===== config.mk =====
export PLATFORM = asap7
export DESIGN_NAME = bitty_exec_unit
export DESIGN_NICKNAME = d
export VERILOG_FILES = /design/src/rtl/bitty_exec_unit.sv
export SDC_FILE = /design/constraint.sdc
export NUM_CORES = 1
export LEC_CHECK = 0
export ABC_CLOCK_PERIOD_IN_PS = 680
export BUFFER_PORTS_ARGS = -buffer_cell BUFx2_ASAP7_75t_R
export CAP_MARGIN = 20
export CORE_ASPECT_RATIO = 1.2
export CORE_MARGIN = 1
export CORE_UTILIZATION = 61
export CORNER = BC
export CTS_BUF_LIST = BUFx4_ASAP7_75t_R BUFx8_ASAP7_75t_R
export CTS_CLUSTER_DIAMETER = 8
export DETAILED_ROUTE_END_ITERATION = 6
export GPL_TIMING_DRIVEN = 0
export PLACE_DENSITY_LB_ADDON = 0.05
export SLEW_MARGIN = 15
export SYNTH_ARGS = -nofsm -noshare
export SYNTH_HDL_FRONTEND = slang
export SYNTH_SLANG_ARGS = --single-unit

===== constraint.sdc =====
# times in ps, capacitances in fF
create_clock -name i_clk -period 680 [get_ports i_clk]
set_clock_uncertainty 5 [all_clocks]
set_input_delay 0 -clock i_clk [delete_from_list [all_inputs] [get_ports i_clk]]
set_output_delay 0 -clock i_clk [all_outputs]
set_load 1 [all_outputs]

===== src/rtl/bitty_exec_unit.sv =====
// ============================================================================
// bitty_exec_unit
// ----------------------------------------------------------------------------
// Multi-cycle execute engine for the bitty core. It holds a 2**REG_AW x DATA_W
// register file, the S (operand A) and C (result) staging registers, and a
// 74181-style ALU. One instruction is accepted per run/busy/done handshake.
// The result is written back to register Rx.
//
// Instruction layout, MSB to LSB:
//   {rx[REG_AW], ry[REG_AW], rsvd[2:0], sel[3:0], mode, fmt[1:0]}
//
// Ports:
//   i_clk        single clock; all state changes on the rising edge
//   i_rst_n      asynchronous active-low reset
//   i_run        start request; sampled only while idle
//   i_instr      instruction word, captured together with i_run
//   o_busy       high from the accept edge until the writeback edge
//   o_done       one-cycle pulse after the writeback edge
//   o_carry      ALU carry of the last executed legal instruction
//   o_compare    (S == B) of the last executed legal instruction
//   o_illegal    the last instruction had an unsupported format
//   i_dbg_addr   debug register select
//   o_dbg_data   combinational read of reg[i_dbg_addr]
//
// Build option:
//   BITTY_IMM_EN  when defined, fmt 01 selects immediate mode, where
//                 B = zero-extended {ry, rsvd}. When undefined, fmt 01 is
//                 treated as illegal and no immediate mux is built.
// ============================================================================
module bitty_exec_unit #(
    parameter  int DATA_W  = 16,
    parameter  int REG_AW  = 3,
    localparam int INSTR_W = 2*REG_AW + 10
) (
    input  logic               i_clk,
    input  logic               i_rst_n,
    input  logic               i_run,
    input  logic [INSTR_W-1:0] i_instr,
    output logic               o_busy,
    output logic               o_done,
    output logic               o_carry,
    output logic               o_compare,
    output logic               o_illegal,
    input  logic [REG_AW-1:0]  i_dbg_addr,
    output logic [DATA_W-1:0]  o_dbg_data
);

    localparam int NUM_REGS = 1 << REG_AW;
    localparam logic [DATA_W-1:0] ONE = DATA_W'(1);

    typedef enum logic [1:0] {
        ST_IDLE,
        ST_LOAD_S,
        ST_EXEC,
        ST_WB
    } state_t;

    state_t              r_state;
    logic [INSTR_W-1:0]  r_ir;
    logic [DATA_W-1:0]   r_regs [NUM_REGS];
    logic [DATA_W-1:0]   r_s;
    logic [DATA_W-1:0]   r_c;
    logic                r_busy;
    logic                r_done;
    logic                r_carry;
    logic                r_compare;
    logic                r_illegal;

    logic [REG_AW-1:0]   w_rx;
    logic [REG_AW-1:0]   w_ry;
    logic [2:0]          w_rsvd;
    logic [3:0]          w_sel;
    logic                w_mode;
    logic [1:0]          w_fmt;
    logic                w_legal;
    logic [DATA_W-1:0]   w_b;

    logic [DATA_W-1:0]   w_addX;
    logic [DATA_W-1:0]   w_addY;
    logic                w_useSum;
    logic [DATA_W-1:0]   w_aluRes;
    logic [DATA_W:0]     w_sum;
    logic [DATA_W-1:0]   w_result;
    logic                w_carryOut;

    // All fields are decoded from the latched IR. This keeps the sequencer
    // free to change i_instr while an instruction is in flight.
    assign w_rx   = r_ir[INSTR_W-1 -: REG_AW];
    assign w_ry   = r_ir[INSTR_W-REG_AW-1 -: REG_AW];
    assign w_rsvd = r_ir[9:7];
    assign w_sel  = r_ir[6:3];
    assign w_mode = r_ir[2];
    assign w_fmt  = r_ir[1:0];

`ifdef BITTY_IMM_EN
    // The immediate is {ry, rsvd}. It is widened before truncation so that
    // narrow DATA_W builds still elaborate cleanly.
    logic [DATA_W+REG_AW+2:0] w_immWide;
    assign w_immWide = {{DATA_W{1'b0}}, w_ry, w_rsvd};
    assign w_legal   = (w_fmt == 2'b00) || (w_fmt == 2'b01);
    assign w_b       = (w_fmt == 2'b01) ? w_immWide[DATA_W-1:0] : r_regs[w_ry];
`else
    // The reserved bits only carry meaning in immediate builds.
    logic w_unusedRsvd;
    assign w_unusedRsvd = ^w_rsvd;
    assign w_legal      = (w_fmt == 2'b00);
    assign w_b          = r_regs[w_ry];
`endif

    // 74181 function table with carry-in 0, using active-high data.
    // Forms that add two operands go through one shared DATA_W+1 adder,
    // so the carry is that adder's top bit. Decrement and subtract forms
    // wrap, and their carry reads as 0.
    always_comb begin
        w_addX   = '0;
        w_addY   = '0;
        w_useSum = 1'b0;
        w_aluRes = '0;
        if (w_mode) begin
            case (w_sel)
                4'b0000: w_aluRes = ~r_s;
                4'b0001: w_aluRes = ~(r_s | w_b);
                4'b0010: w_aluRes = ~r_s & w_b;
                4'b0011: w_aluRes = '0;
                4'b0100: w_aluRes = ~(r_s & w_b);
                4'b0101: w_aluRes = ~w_b;
                4'b0110: w_aluRes = r_s ^ w_b;
                4'b0111: w_aluRes = r_s & ~w_b;
                4'b1000: w_aluRes = ~r_s | w_b;
                4'b1001: w_aluRes = ~(r_s ^ w_b);
                4'b1010: w_aluRes = w_b;
                4'b1011: w_aluRes = r_s & w_b;
                4'b1100: w_aluRes = '1;
                4'b1101: w_aluRes = r_s | ~w_b;
                4'b1110: w_aluRes = r_s | w_b;
                default: w_aluRes = r_s;
            endcase
        end else begin
            case (w_sel)
                4'b0000: w_aluRes = r_s;
                4'b0001: w_aluRes = r_s | w_b;
                4'b0010: w_aluRes = r_s | ~w_b;
                4'b0011: w_aluRes = '1;
                4'b0100: begin w_useSum = 1'b1; w_addX = r_s;         w_addY = r_s & ~w_b; end
                4'b0101: begin w_useSum = 1'b1; w_addX = r_s | w_b;   w_addY = r_s & ~w_b; end
                4'b0110: w_aluRes = r_s - w_b - ONE;
                4'b0111: w_aluRes = (r_s & ~w_b) - ONE;
                4'b1000: begin w_useSum = 1'b1; w_addX = r_s;         w_addY = r_s & w_b;  end
                4'b1001: begin w_useSum = 1'b1; w_addX = r_s;         w_addY = w_b;        end
                4'b1010: begin w_useSum = 1'b1; w_addX = r_s | ~w_b;  w_addY = r_s & w_b;  end
                4'b1011: w_aluRes = (r_s & w_b) - ONE;
                4'b1100: begin w_useSum = 1'b1; w_addX = r_s;         w_addY = r_s;        end
                4'b1101: begin w_useSum = 1'b1; w_addX = r_s | w_b;   w_addY = r_s;        end
                4'b1110: begin w_useSum = 1'b1; w_addX = r_s | ~w_b;  w_addY = r_s;        end
                default: w_aluRes = r_s - ONE;
            endcase
        end
    end

    assign w_sum      = {1'b0, w_addX} + {1'b0, w_addY};
    assign w_result   = w_useSum ? w_sum[DATA_W-1:0] : w_aluRes;
    assign w_carryOut = w_useSum & w_sum[DATA_W];

    // Sequencer, datapath registers and register file in one block.
    // Reset aborts any instruction in flight: nothing is written back and
    // o_done does not pulse.
    // An illegal instruction still takes the full four-cycle path. This
    // keeps the handshake timing identical for every instruction.
    always_ff @(posedge i_clk or negedge i_rst_n) begin
        if (!i_rst_n) begin
            r_state   <= ST_IDLE;
            r_ir      <= '0;
            r_s       <= '0;
            r_c       <= '0;
            r_busy    <= 1'b0;
            r_done    <= 1'b0;
            r_carry   <= 1'b0;
            r_compare <= 1'b0;
            r_illegal <= 1'b0;
            for (int i = 0; i < NUM_REGS; i++) begin
                r_regs[i] <= '0;
            end
        end else begin
            r_done <= 1'b0;
            case (r_state)
                ST_IDLE: begin
                    if (i_run) begin
                        r_ir    <= i_instr;
                        r_busy  <= 1'b1;
                        r_state <= ST_LOAD_S;
                    end
                end
                ST_LOAD_S: begin
                    r_s     <= r_regs[w_rx];
                    r_state <= ST_EXEC;
                end
                ST_EXEC: begin
                    if (w_legal) begin
                        r_c       <= w_result;
                        r_carry   <= w_carryOut;
                        r_compare <= (r_s == w_b);
                        r_illegal <= 1'b0;
                    end else begin
                        r_illegal <= 1'b1;
                    end
                    r_state <= ST_WB;
                end
                default: begin
                    if (w_legal) begin
                        r_regs[w_rx] <= r_c;
                    end
                    r_busy  <= 1'b0;
                    r_done  <= 1'b1;
                    r_state <= ST_IDLE;
                end
            endcase
        end
    end

    assign o_busy     = r_busy;
    assign o_done     = r_done;
    assign o_carry    = r_carry;
    assign o_compare  = r_compare;
    assign o_illegal  = r_illegal;
    assign o_dbg_data = r_regs[i_dbg_addr];

endmodule

==> tab_implementation.tex, run 1 <==
\begin{tabular}{lr}
\hline
Metric & Value \\
\hline
\multicolumn{2}{l}{\textbf{Synth}} \\
Most used flip-flop cell after synthesis & DFFASRHQNx1\_ASAP7\_75t\_R \\
Sequential area share after synthesis & 0.252 \\
Proportion of netlist area held by the largest area contributor & 0.252 \\
Cell count after synthesis & 2267 \\
Count of synthesis-stage warnings from yosys & 1 \\
Synthesized area per cell & 0.119 um2 \\
Cell Area, Synth & 270 um2 \\
Count leader, synth & NAND2x1\_ASAP7\_75t\_R \\
Proportion of synthesized flip-flops having asynchronous set or reset & 1.00 \\
Post-synthesis cell type with the largest combined area & DFFASRHQNx1\_ASAP7\_75t\_R \\
Number of distinct standard cells referenced by the synthesized netlist & 52 \\
Leading post-synthesis cells by instance count & NAND2x1\_ASAP7\_75t\_R (267), AO21x1\_ASAP7\_75t\_R (249), OA211x2\_ASAP7\_75t\_R (232), BUFx2\_ASAP7\_75t\_R (180), DFFASRHQNx1\_ASAP7\_75t\_R (180) \\
Flop and latch count out of synthesis & 180 \\
Main area contributors after synthesis & DFFASRHQNx1\_ASAP7\_75t\_R (25\%), OA211x2\_ASAP7\_75t\_R (10\%), NAND2x1\_ASAP7\_75t\_R (8.6\%) \\
\multicolumn{2}{l}{\textbf{CTS}} \\
CTS tree & done \\
Level count of the clock H-tree & 4 \\
CTS Root Cell & BUFx8\_ASAP7\_75t\_R \\
Number of gates given a new drive strength after cts & 0 \\
Max clock buf depth & 2 \\
Clock network latency to the later pin of the worst-skew pair & 55 ps \\
Buffers inserted during post-CTS setup optimization & 0 \\
TritonCTS Buffers & 17 \\
CTS clock-pin slew for the worst setup and hold paths & 15 ps \\
Clock sink total & 180 \\
\multicolumn{2}{l}{\textbf{Floorplanning}} \\
Area of the core & 440 um2 \\
Effective utilization at floorplan & 0.614 \\
Ports & 43 \\
Die Outline Area & 532 um2 \\
Number of rows in the core area & 85 \\
Die Y-Extent & 25.1 um \\
Width of the die & 21.2 um \\
\multicolumn{2}{l}{\textbf{Routing}} \\
Drt pass-1 iters & 6 \\
Routed length on M2 & 2590 um \\
DRC violation count after routing & 0 \\
Remaining antenna violation count & 0 \\
Per-cell routed wire length & 3.54 um \\
Total via count after detailed routing & 25637 \\
M3 Wirelength & 4930 um \\
Detailed Route Iter0 Violations & 878 \\
Total detailed-routing wirelength & 9710 um \\
Routed wire length on M4 & 1470 um \\
Average vias per placed instance & 9.35 \\
\multicolumn{2}{l}{\textbf{STA}} \\
Aggregate negative setup slack & 0 ps \\
Final critical-path share of the clock period & 0.726 \\
Timing-limited maximum frequency & 2.03 GHz \\
Worst Tran Pin Value & 195 ps \\
Final critical delay including setup and external delays & 494 ps \\
Remaining max-slew budget at the tightest pin & 0.390 \\
Total setup violations reported at the end of the flow & 0 \\
Final Hold Viols & 0 \\
Unrepaired setup endpoints after global routing & no \\
Max-slew violation count & 0 \\
Post-route setup slack & 186 ps \\
WHS & 3.01 ps \\
\multicolumn{2}{l}{\textbf{Finish}} \\
Post-layout util & 0.673 \\
Antenna diodes & 0 \\
Post-route cell area & 296 um2 \\
Filler cell count & 2579 \\
Number of cells in the finished layout apart from fillers & 2743 \\
Area growth from synthesis to final layout & 9.50\% \\
Layout cell share with drive strength beyond 1 & 0.381 \\
Number of nets in the layout & 2583 \\
\multicolumn{2}{l}{\textbf{Power and ir drop}} \\
Clock power frac & 0.061 \\
Cell leakage power & 175 nW \\
Total power of the final layout & 5.12 mW \\
Int Power & 2.63 mW \\
Seq pwr share & 0.163 \\
Maximum VDD drop & 4.34 mV \\
Pwr Density & 17300 nW/um2 \\
Switching share of power & 0.487 \\
Combinational group share of total power & 0.776 \\
Net switching power of the design & 2.49 mW \\
\multicolumn{2}{l}{\textbf{Worst setup path}} \\
Critical Path Start Type & flop \\
Largest stage delay on the critical path & 40 ps \\
Worst Setup Path Type & flop to flop \\
Worst setup EP type & flop \\
Worst path buffer plus inverter count & 5 \\
Data required time of the worst path & 715 ps \\
Cell family with most CP delay & compound AO/OA/AOI/OAI gates \\
Maximum fanout encountered on the critical timing path & 10 \\
Crit-path slowest cell & DFFASRHQNx1\_ASAP7\_75t\_R \\
Series of cell instances along the critical path & BUFx3, INVx1, BUFx2, AND2x2, BUFx3, AOI21x1, AND2x2, INVx1, FAx1, OR2x2, OA31x2, AO221x1, OA21x2, AO21x1, AO21x1, XNOR2x2, AO221x1, OA21x2, OA31x2 \\
Worst path arrival time & 529 ps \\
\multicolumn{2}{l}{\textbf{Placement}} \\
Number of I/O port buffers & 36 \\
Global placement routability congestion & 0.707 \\
Worst slack after detailed placement & 202 ps \\
Detailed placer's ending HPWL & 7410 um \\
Placed inst area & 286 um2 \\
Placed cell count & 2654 \\
\multicolumn{2}{l}{\textbf{Run}} \\
Max-cap check violation count & 0 \\
\multicolumn{2}{l}{\textbf{Outcome}} \\
Run status & finished, final reports clean \\
\multicolumn{2}{l}{\textbf{GRT}} \\
Maximum number of pins on one net before global-route repair & 70 \\
Global-route wire length before repair & 13500 um \\
Final global-route overflow total & 0 \\
Number of global-route vias before repair & 21723 \\
Total Routing Usage GR & 0.215 \\
\multicolumn{2}{l}{\textbf{Hold path}} \\
Worst Hold Class & input pin to flop \\
\hline
\end{tabular}
## layer usage
layer / track usage / vias up / part of all wire
M1: - / 8526 / -
M3: 0.470 / 2908 / 0.51
M5: 0.0943 / 18 / 0.071
M2: 0.420 / 13658 / 0.27
M4: 0.0585 / 523 / 0.15
M7: 0.00182 / - / 0.00082
M6: 0.000117 / 4 / 0.0013
## cells by family after synthesis
group / share of synthesized area
AO/OA/AOI/OAI: 0.351
XOR/XNOR: 0.0359
adder cells (fa/ha/maj): 0.00658
buffers and inverters: 0.0808
flip-flops: 0.252
other: 0.000162
AND/OR/NAND/NOR: 0.274
## power groups by stage
stage	sequential, mW	clock [mW]	combinational [mW]
after floorplan	0.806	0	3.32
after global placement	0.840	0	3.82
after detailed placement	0.837	0	3.85
after global routing	0.841	0.321	4.04
after CTS	0.829	0.309	3.88
final	0.835	0.311	3.98
## tightest hold or removal path, delay by kind of cell
| kind | cells | cell delay (ps) |
|---|---|---|
| AOI/OAI and AO/OA | 1 | 12 |
| buffers and inverters | 4 | 46 |
| and+or+nand+nor | 1 | 13 |
## cells in the final DEF (no fill, tap or decap), types with 114 or more instances in the layout
master / instances
AND2x2_ASAP7_75t_R: 114
AND3x1_ASAP7_75t_R: 132
AO21x1_ASAP7_75t_R: 249
BUFx2_ASAP7_75t_R: 272
DFFASRHQNx1_ASAP7_75t_R: 180
INVx1_ASAP7_75t_R: 140
NAND2x1_ASAP7_75t_R: 267
OA211x2_ASAP7_75t_R: 232
OA21x2_ASAP7_75t_R: 175
OR3x1_ASAP7_75t_R: 137
TIEHIx1_ASAP7_75t_R: 180
## state kept, by name (all words and copies together), names as in the netlist
| signal | cells |
|---|---|
| r_c | 16 |
| o_illegal | 1 |
| o_compare | 1 |
| r_state | 2 |
| o_carry | 1 |
| r_regs | 128 |
| o_busy | 1 |
| o_done | 1 |
| r_s | 16 |
| r_ir | 13 |
## path summary, 6_finish.rpt
| kind | startpoint | end | slack [ps] | cells past startpoint |
|---|---|---|---|---|
| worst min-delay path | i_instr[6] | r_ir[6] | 3 | 6 |
| min in group asynchronous | i_rst_n | r_regs[74] | 9 | 6 |
| worst max register to register | r_ir[12] | r_c[12] | 186 | 19 |
| max in group asynchronous | i_rst_n | r_regs[105] | 601 | 5 |
| worst min register to register | o_busy | o_busy | 34 | 1 |
| worst max-delay path | r_ir[12] | r_c[12] | 186 | 19 |
## area by class of cell
cell class / instances / area, um2 / share of cell area
plain buffers: 200 / 15.7 / 0.0531
clock inverters: 13 / 2.16 / 0.00729
tie cells: 180 / 7.87 / 0.0266
flip-flops and latches: 180 / 68.2 / 0.231
well taps: 170 / 4.96 / 0.0168
clock buffers: 19 / 3.25 / 0.0110
multi-input cells: 1746 / 180 / 0.609
repair buffers: 95 / 7.46 / 0.0252
inverters: 140 / 6.12 / 0.0207
## timing repair
item / 4_1_cts / 5_1_grt
endpoints found under the setup margin: 0 / 0
endpoints found under the hold margin: 72 / 0
hold buffers: 57 / 0
Note: power is estimated with default switching activity, not from simulation.
==> inputs of run 2 (changes only) <==
ABC_AREA = 1   (was default)
ABC_CLOCK_PERIOD_IN_PS = 490   (was 680)
clock period = 490 ps   (was 680 ps; I/O delays follow)
==> run 2 against run 1 <==
Compared with the run above:
- sequential power rose by 35%
- first-iteration DRC count decreased by 37%
- area after synthesis up 11%
- utilization grew 0.31 points
- register-to-register slack got worse by 110 ps
- cell count grew 13%
- fmax grew 19%
- design area is 11% higher
- non-clock buffer count shrank 20
- die area increased by 10%
- clock power is 45% higher
- critical endpoint unchanged
==> tab_implementation.tex, run 2 <==
\begin{tabular}{lr}
\hline
Metric & Value \\
\hline
\multicolumn{2}{l}{\textbf{Outcome}} \\
Run status & finished, final reports clean \\
\multicolumn{2}{l}{\textbf{CTS}} \\
Max clock buf depth & 2 \\
CTS tree & done \\
Number of gates given a new drive strength after cts & 0 \\
Buffers inserted during post-CTS setup optimization & 0 \\
Level count of the clock H-tree & 4 \\
Clock sink total & 180 \\
Cts-stage hold buffer count & 69 \\
Clock network latency to the later pin of the worst-skew pair & 55 ps \\
TritonCTS Buffers & 17 \\
CTS clock-pin slew for the worst setup and hold paths & 19 ps \\
CTS Root Cell & BUFx8\_ASAP7\_75t\_R \\
\multicolumn{2}{l}{\textbf{GRT}} \\
Total Routing Usage GR & 0.201 \\
Final global-route overflow total & 0 \\
Maximum number of pins on one net before global-route repair & 73 \\
Number of global-route vias before repair & 23174 \\
Global-route wire length before repair & 14200 um \\
\multicolumn{2}{l}{\textbf{Routing}} \\
Detailed Route Iter0 Violations & 554 \\
Total via count after detailed routing & 26802 \\
Total detailed-routing wirelength & 10100 um \\
DRC violation count after routing & 0 \\
Remaining antenna violation count & 0 \\
Drt pass-1 iters & 6 \\
Average vias per placed instance & 8.62 \\
Per-cell routed wire length & 3.24 um \\
\multicolumn{2}{l}{\textbf{Floorplanning}} \\
Die Y-Extent & 26.3 um \\
Number of rows in the core area & 89 \\
Ports & 43 \\
Effective utilization at floorplan & 0.618 \\
Width of the die & 22.2 um \\
Area of the core & 485 um2 \\
Die Outline Area & 584 um2 \\
\multicolumn{2}{l}{\textbf{Placement}} \\
Detailed placer's ending HPWL & 8300 um \\
Global placement routability congestion & 0.758 \\
Placed cell count & 3007 \\
Number of I/O port buffers & 38 \\
\multicolumn{2}{l}{\textbf{Synth}} \\
Proportion of netlist area held by the largest area contributor & 0.228 \\
Synthesized area per cell & 0.115 um2 \\
Leading post-synthesis cells by instance count & NAND2x1\_ASAP7\_75t\_R (364), AO21x1\_ASAP7\_75t\_R (360), NOR2x1\_ASAP7\_75t\_R (327), INVx1\_ASAP7\_75t\_R (270), OAI21x1\_ASAP7\_75t\_R (250) \\
Cell Area, Synth & 300 um2 \\
Sequential area share after synthesis & 0.228 \\
Most used flip-flop cell after synthesis & DFFASRHQNx1\_ASAP7\_75t\_R \\
Count of synthesis-stage warnings from yosys & 1 \\
Main area contributors after synthesis & DFFASRHQNx1\_ASAP7\_75t\_R (23\%), NAND2x1\_ASAP7\_75t\_R (11\%), AO21x1\_ASAP7\_75t\_R (11\%) \\
Complex-gate fraction of the synthesized area & 0.382 \\
Proportion of synthesized flip-flops having asynchronous set or reset & 1.00 \\
Post-synthesis cell type with the largest combined area & DFFASRHQNx1\_ASAP7\_75t\_R \\
Main combinational cell family by area after synthesis & compound AO/OA/AOI/OAI gates \\
Number of distinct standard cells referenced by the synthesized netlist & 47 \\
Synthesized-area fraction occupied by adder cells & 0.00156 \\
Cell count after synthesis & 2610 \\
Count leader, synth & NAND2x1\_ASAP7\_75t\_R \\
Area fraction in and, or, nand and nor cells after synthesis & 0.274 \\
Xor and xnor area share after synthesis & 0.0237 \\
Flop and latch count out of synthesis & 180 \\
\multicolumn{2}{l}{\textbf{Finish}} \\
Area growth from synthesis to final layout & 9.37\% \\
Number of nets in the layout & 2940 \\
Most frequent standard cell in the layout excluding fill and tap cells & NAND2x1\_ASAP7\_75t\_R \\
Antenna diodes & 0 \\
Register bank with the most flops & r\_regs \\
Post-layout util & 0.676 \\
Leading cell types in the layout, fill and taps excluded & NAND2x1\_ASAP7\_75t\_R (364), AO21x1\_ASAP7\_75t\_R (360), NOR2x1\_ASAP7\_75t\_R (327) \\
Flip-flop count of the largest register after layout & 128 \\
Regs by FF count & r\_regs (128), r\_c (16), r\_s (16) \\
Layout cell share with drive strength beyond 1 & 0.206 \\
Number of cells in the finished layout apart from fillers & 3108 \\
\multicolumn{2}{l}{\textbf{Worst setup path}} \\
Maximum fanout encountered on the critical timing path & 10 \\
Worst Setup Path Type & flop to flop \\
Worst setup EP type & flop \\
Critical R2R Launch & r\_ir[6] \\
Worst reg2reg setup slack & 74 ps \\
Worst path arrival time & 448 ps \\
Critical path startpoint & r\_ir[6] \\
Critical Path Start Type & flop \\
Cells on worst reg2reg path & 15 \\
Data required time of the worst path & 522 ps \\
Reg2Reg Capture Point & r\_c[12] \\
\multicolumn{2}{l}{\textbf{STA}} \\
Final critical delay including setup and external delays & 416 ps \\
Total setup violations reported at the end of the flow & 0 \\
Final Hold Viols & 0 \\
Aggregate negative setup slack & 0 ps \\
Timing-limited maximum frequency & 2.41 GHz \\
Worst Tran Pin Value & 189 ps \\
Final critical-path share of the clock period & 0.848 \\
Remaining max-slew budget at the tightest pin & 0.411 \\
Unrepaired setup endpoints after global routing & no \\
Max-slew violation count & 0 \\
\multicolumn{2}{l}{\textbf{Hold path}} \\
Worst Hold Class & input pin to flop \\
Endpoint of the worst hold path & r\_ir[14] \\
Launch instance of the worst min-delay path & i\_instr[14] \\
Number of stages on the worst hold path & 6 \\
\multicolumn{2}{l}{\textbf{Power and ir drop}} \\
Cell leakage power & 180 nW \\
Maximum VDD drop & 5.98 mV \\
Pwr Density & 21300 nW/um2 \\
\multicolumn{2}{l}{\textbf{Run}} \\
Max-cap check violation count & 0 \\
\hline
\end{tabular}
-- run 2: metal layers --
layer / GRT usage / vias to the layer above / wire length (um)
M2: 0.404 / 14310 / 2860
M1: - / 9177 / -
M4: 0.0467 / 475 / 1370
M3: 0.439 / 2816 / 5160
M5: 0.0816 / 15 / 626
M7: 0.00551 / - / 32
M6: 0.000212 / 9 / 8
-- run 2: cells by family (layout without fill, tap and decap cells) --
| family | count (synthesis) | in the layout |
|---|---|---|
| compound gates | 1057 | 1057 |
| xor+xnor | 44 | 44 |
| fa+ha+maj | 3 | 3 |
| buf+inv | 447 | 588 |
| flops | 180 | 180 |
| other cells | 1 | 180 |
| simple gates | 878 | 878 |
-- run 2: critical path, stage by stage (launching register included) --
cell	delay [ps]
DFFASRHQNx1_ASAP7_75t_R	67
INVx1_ASAP7_75t_R	28
AND3x1_ASAP7_75t_R	23
BUFx2_ASAP7_75t_R	26
INVx1_ASAP7_75t_R	29
BUFx2_ASAP7_75t_R	39
OAI21x1_ASAP7_75t_R	29
OAI21x1_ASAP7_75t_R	13
XOR2x2_ASAP7_75t_R	33
NOR2x1_ASAP7_75t_R	14
NAND2x1_ASAP7_75t_R	16
NOR2x1_ASAP7_75t_R	11
NAND2x1_ASAP7_75t_R	10
NAND2x1_ASAP7_75t_R	10
XOR2x2_ASAP7_75t_R	22
AOI21x1_ASAP7_75t_R	8
-- run 2: worst max path at each step --
stage / cells after the start / slack (ps) / end
after floorplan: 18 / 146 / r_c[10]
after detailed placement: 14 / 89 / r_c[11]
final: 15 / 74 / r_c[12]
after CTS: 15 / 84 / r_c[12]
after global placement: 14 / 90 / r_c[11]
after global routing: 18 / 68 / r_c[10]
-- run 2: final cells by class --
cell class              count  area (um2)
plain buffers             166        14.5
tie cells                 180        7.87
clock inverters            15        3.62
clock buffers              17        2.97
fillers                  2785         157
repair buffers            109        8.49
inverters                 281        12.7
well taps                 178        5.19
flip-flops and latches    180        68.2
multi-input cells        1982         204
-- run 2: power by group --
group	switching [mW]	total [mW]	internal (mW)
Sequential	0.293	1.13	0.834
Clock	0.264	0.452	0.188
Combinational	3.46	5.40	1.94
Total	4.01	6.98	2.97
-- run 2: through the flow --
step | setup slack, ps | hold WS, ps | power [mW] | cell area [um2]
final | 74.3 | 2.02 | 6.98 | 328
after detailed placement | 88.7 | 8.11 | 6.38 | 316
after global placement | 90.3 | 9.80 | 6.32 | 316
after CTS | 83.9 | 0.228 | 6.86 | 328
after global routing | 68.3 | 0.869 | 7.12 | 328
after floorplan | 146 | -21.9 | 5.60 | 308
==> inputs of run 3 (changes only) <==
ABC_AREA = 0   (was 1)
ABC_CLOCK_PERIOD_IN_PS = 355   (was 490)
CORE_UTILIZATION = 59   (was 61)
clock period = 355 ps   (was 490 ps; I/O delays follow)
==> run 3 against run 2 <==
Compared with the run above:
- the run now ends with hold timing, setup timing unresolved
- sequential cell count is the same
- combinational power grew 50%
- global-route usage grew 1.2 points
- non-clock buffer count grew 76
- critical path depth grew 2
- critical endpoint unchanged
==> tab_implementation.tex, run 3 (synthesized netlist as in run 1, its figures left out) <==
\begin{tabular}{lr}
\hline
Metric & Value \\
\hline
\multicolumn{2}{l}{\textbf{Routing}} \\
Remaining antenna violation count & 0 \\
DRC violation count after routing & 0 \\
Average vias per placed instance & 9.32 \\
Per-cell routed wire length & 3.52 um \\
Total via count after detailed routing & 26109 \\
Routed wire length on M4 & 1510 um \\
M3 Wirelength & 4960 um \\
Routed length on M2 & 2590 um \\
Total detailed-routing wirelength & 9850 um \\
Detailed Route Iter0 Violations & 748 \\
Drt pass-1 iters & 5 \\
\multicolumn{2}{l}{\textbf{Finish}} \\
Number of nets in the layout & 2639 \\
Antenna diodes & 0 \\
Filler cell count & 2612 \\
Post-layout util & 0.673 \\
Register bank with the most flops & r\_regs \\
Total area of multi-input combinational cells & 181 um2 \\
Flip-flop count of the largest register after layout & 128 \\
Regs by FF count & r\_regs (128), r\_c (16), r\_s (16) \\
Area taken by flip-flops and latches & 68.2 um2 \\
Number of cells in the finished layout apart from fillers & 2801 \\
Leading cell types in the layout, fill and taps excluded & NAND2x1\_ASAP7\_75t\_R (264), BUFx2\_ASAP7\_75t\_R (261), AO21x1\_ASAP7\_75t\_R (234) \\
Area growth from synthesis to final layout & 12.7\% \\
Most frequent standard cell in the layout excluding fill and tap cells & NAND2x1\_ASAP7\_75t\_R \\
Layout cell share with drive strength beyond 1 & 0.406 \\
\multicolumn{2}{l}{\textbf{STA}} \\
Max-slew violation count & 0 \\
Post-route setup slack & -72.4 ps \\
Total setup violations reported at the end of the flow & 14 \\
Worst Tran Pin Value & 205 ps \\
Final critical delay including setup and external delays & 427 ps \\
Unrepaired setup endpoints after global routing & yes \\
Remaining max-slew budget at the tightest pin & 0.358 \\
Final Hold Viols & 2 \\
Timing-limited maximum frequency & 2.34 GHz \\
WHS & -1.06 ps \\
Final critical-path share of the clock period & 1.20 \\
\multicolumn{2}{l}{\textbf{CTS}} \\
TritonCTS Buffers & 17 \\
CTS clock-pin slew for the worst setup and hold paths & 15 ps \\
Max clock buf depth & 2 \\
Level count of the clock H-tree & 4 \\
Clock network latency to the later pin of the worst-skew pair & 56 ps \\
Clock sink total & 180 \\
CTS Root Cell & BUFx8\_ASAP7\_75t\_R \\
CTS tree & done \\
\multicolumn{2}{l}{\textbf{Power and ir drop}} \\
Maximum VDD drop & 9.22 mV \\
Cell leakage power & 185 nW \\
Pwr Density & 33800 nW/um2 \\
\multicolumn{2}{l}{\textbf{Placement}} \\
Number of I/O port buffers & 36 \\
Detailed placer's ending HPWL & 7490 um \\
Global placement routability congestion & 0.700 \\
Placed cell count & 2656 \\
Worst slack after detailed placement & -104 ps \\
\multicolumn{2}{l}{\textbf{Worst setup path}} \\
Critical Path Start Type & flop \\
Worst path arrival time & 464 ps \\
Crit path top cell by count & AO21x2\_ASAP7\_75t\_R \\
Data required time of the worst path & 391 ps \\
Worst setup EP type & flop \\
Maximum fanout encountered on the critical timing path & 10 \\
Series of cell instances along the critical path & BUFx6f, BUFx12f, BUFx12f, OA211x2, AO21x2, OR3x1, FAx1, OR2x2, OA31x2, AO221x1, OA21x2, AO21x2, AO21x2, XNOR2x2, AO221x1, OA21x2, OA31x2 \\
Worst Setup Path Type & flop to flop \\
Largest stage delay on the critical path & 44 ps \\
Crit-path slowest cell & DFFASRHQNx1\_ASAP7\_75t\_R \\
\multicolumn{2}{l}{\textbf{Floorplanning}} \\
Die Y-Extent & 25.4 um \\
Width of the die & 21.5 um \\
Die Outline Area & 548 um2 \\
Number of rows in the core area & 86 \\
Effective utilization at floorplan & 0.597 \\
Area of the core & 453 um2 \\
Ports & 43 \\
\multicolumn{2}{l}{\textbf{Run}} \\
Max-cap check violation count & 0 \\
\multicolumn{2}{l}{\textbf{GRT}} \\
Maximum number of pins on one net before global-route repair & 68 \\
Final global-route overflow total & 0 \\
Number of global-route vias before repair & 22177 \\
Global-route wire length before repair & 13800 um \\
Total Routing Usage GR & 0.213 \\
\multicolumn{2}{l}{\textbf{Outcome}} \\
Run status & complete, but fails checks \\
Violated checks & hold timing, setup timing \\
\multicolumn{2}{l}{\textbf{Hold path}} \\
Worst Hold Class & input pin to async pin \\
\hline
\end{tabular}
run 3: cell types whose count changed in the layout (fill, tap and decap cells not counted), moves of 76 or more:
cell / change
AND3x1_ASAP7_75t_R: +103
OAI21x1_ASAP7_75t_R: -234
OR3x1_ASAP7_75t_R: +136
OA21x2_ASAP7_75t_R: +76
OA211x2_ASAP7_75t_R: +195
NAND2x1_ASAP7_75t_R: -100
AOI21x1_ASAP7_75t_R: -129
INVx1_ASAP7_75t_R: -132
NOR2x1_ASAP7_75t_R: -260
AO21x1_ASAP7_75t_R: -126
run 3: final timing paths:
kind,from,endpoint,slack [ps],depth (start not counted)
worst max-delay path,r_ir[10],r_c[12],-72,17
worst max register to register,r_ir[10],r_c[12],-72,17
worst min register to register,o_busy,o_busy,35,1
worst min-delay path,i_rst_n,r_regs[97],-1,4
max in group asynchronous,i_rst_n,r_c[8],184,6
min in group i_clk,i_instr[5],r_ir[5],3,6
run 3: repair_timing:
action | 4_1_cts | 5_1_grt
setup buffers | 42 | 11
pin swaps | 31 | 21
resized for setup | 37 | 19
endpoints found under the setup margin | 16 | 16
hold endpoints to repair | 127 | 0
hold buffers | 60 | 0
run 3: layer usage:
layer	track usage	vias to the layer above	share of wire
M7	0	-	0
M6	0	0	0.0022
M5	0.102	32	0.077
M4	0.0655	600	0.15
M3	0.456	3032	0.50
M2	0.416	13806	0.26
M1	-	8639	-
run 3: power by group:
part	internal, mW	switching [mW]
Combinational	3.89	4.20
Sequential	1.23	0.374
Clock	0.266	0.333
Total	5.39	4.91
run 3: stage by stage:
step                      instance area (um2)  setup TNS [ps]  total power [mW]
after detailed placement                  288            -873              9.08
after floorplan                           279            -189              7.97
after CTS                                 303            -723              10.0
after global placement                    287            -829              9.01
after global routing                      305            -878              10.5
final                                     305            -788              10.3
run 3: cell type report:
type,instances,share of cell area
multi-input cells,1746,0.595
flip-flops and latches,180,0.224
plain buffers,200,0.0574
repair buffers,151,0.0423
tie cells,180,0.0258
inverters,140,0.0203
well taps,172,0.0165
clock buffers,19,0.0107
clock inverters,13,0.00852
run 3: worst max-delay path, delay by kind of cell, from the launching register on:
family / cells / cell delay (ps)
AO/OA/AOI/OAI: 10 / 203
XOR/XNOR: 1 / 21
adder cells (fa/ha/maj): 1 / 28
buffers and inverters: 3 / 53
flip-flops: 1 / 44
AND/OR/NAND/NOR: 2 / 48
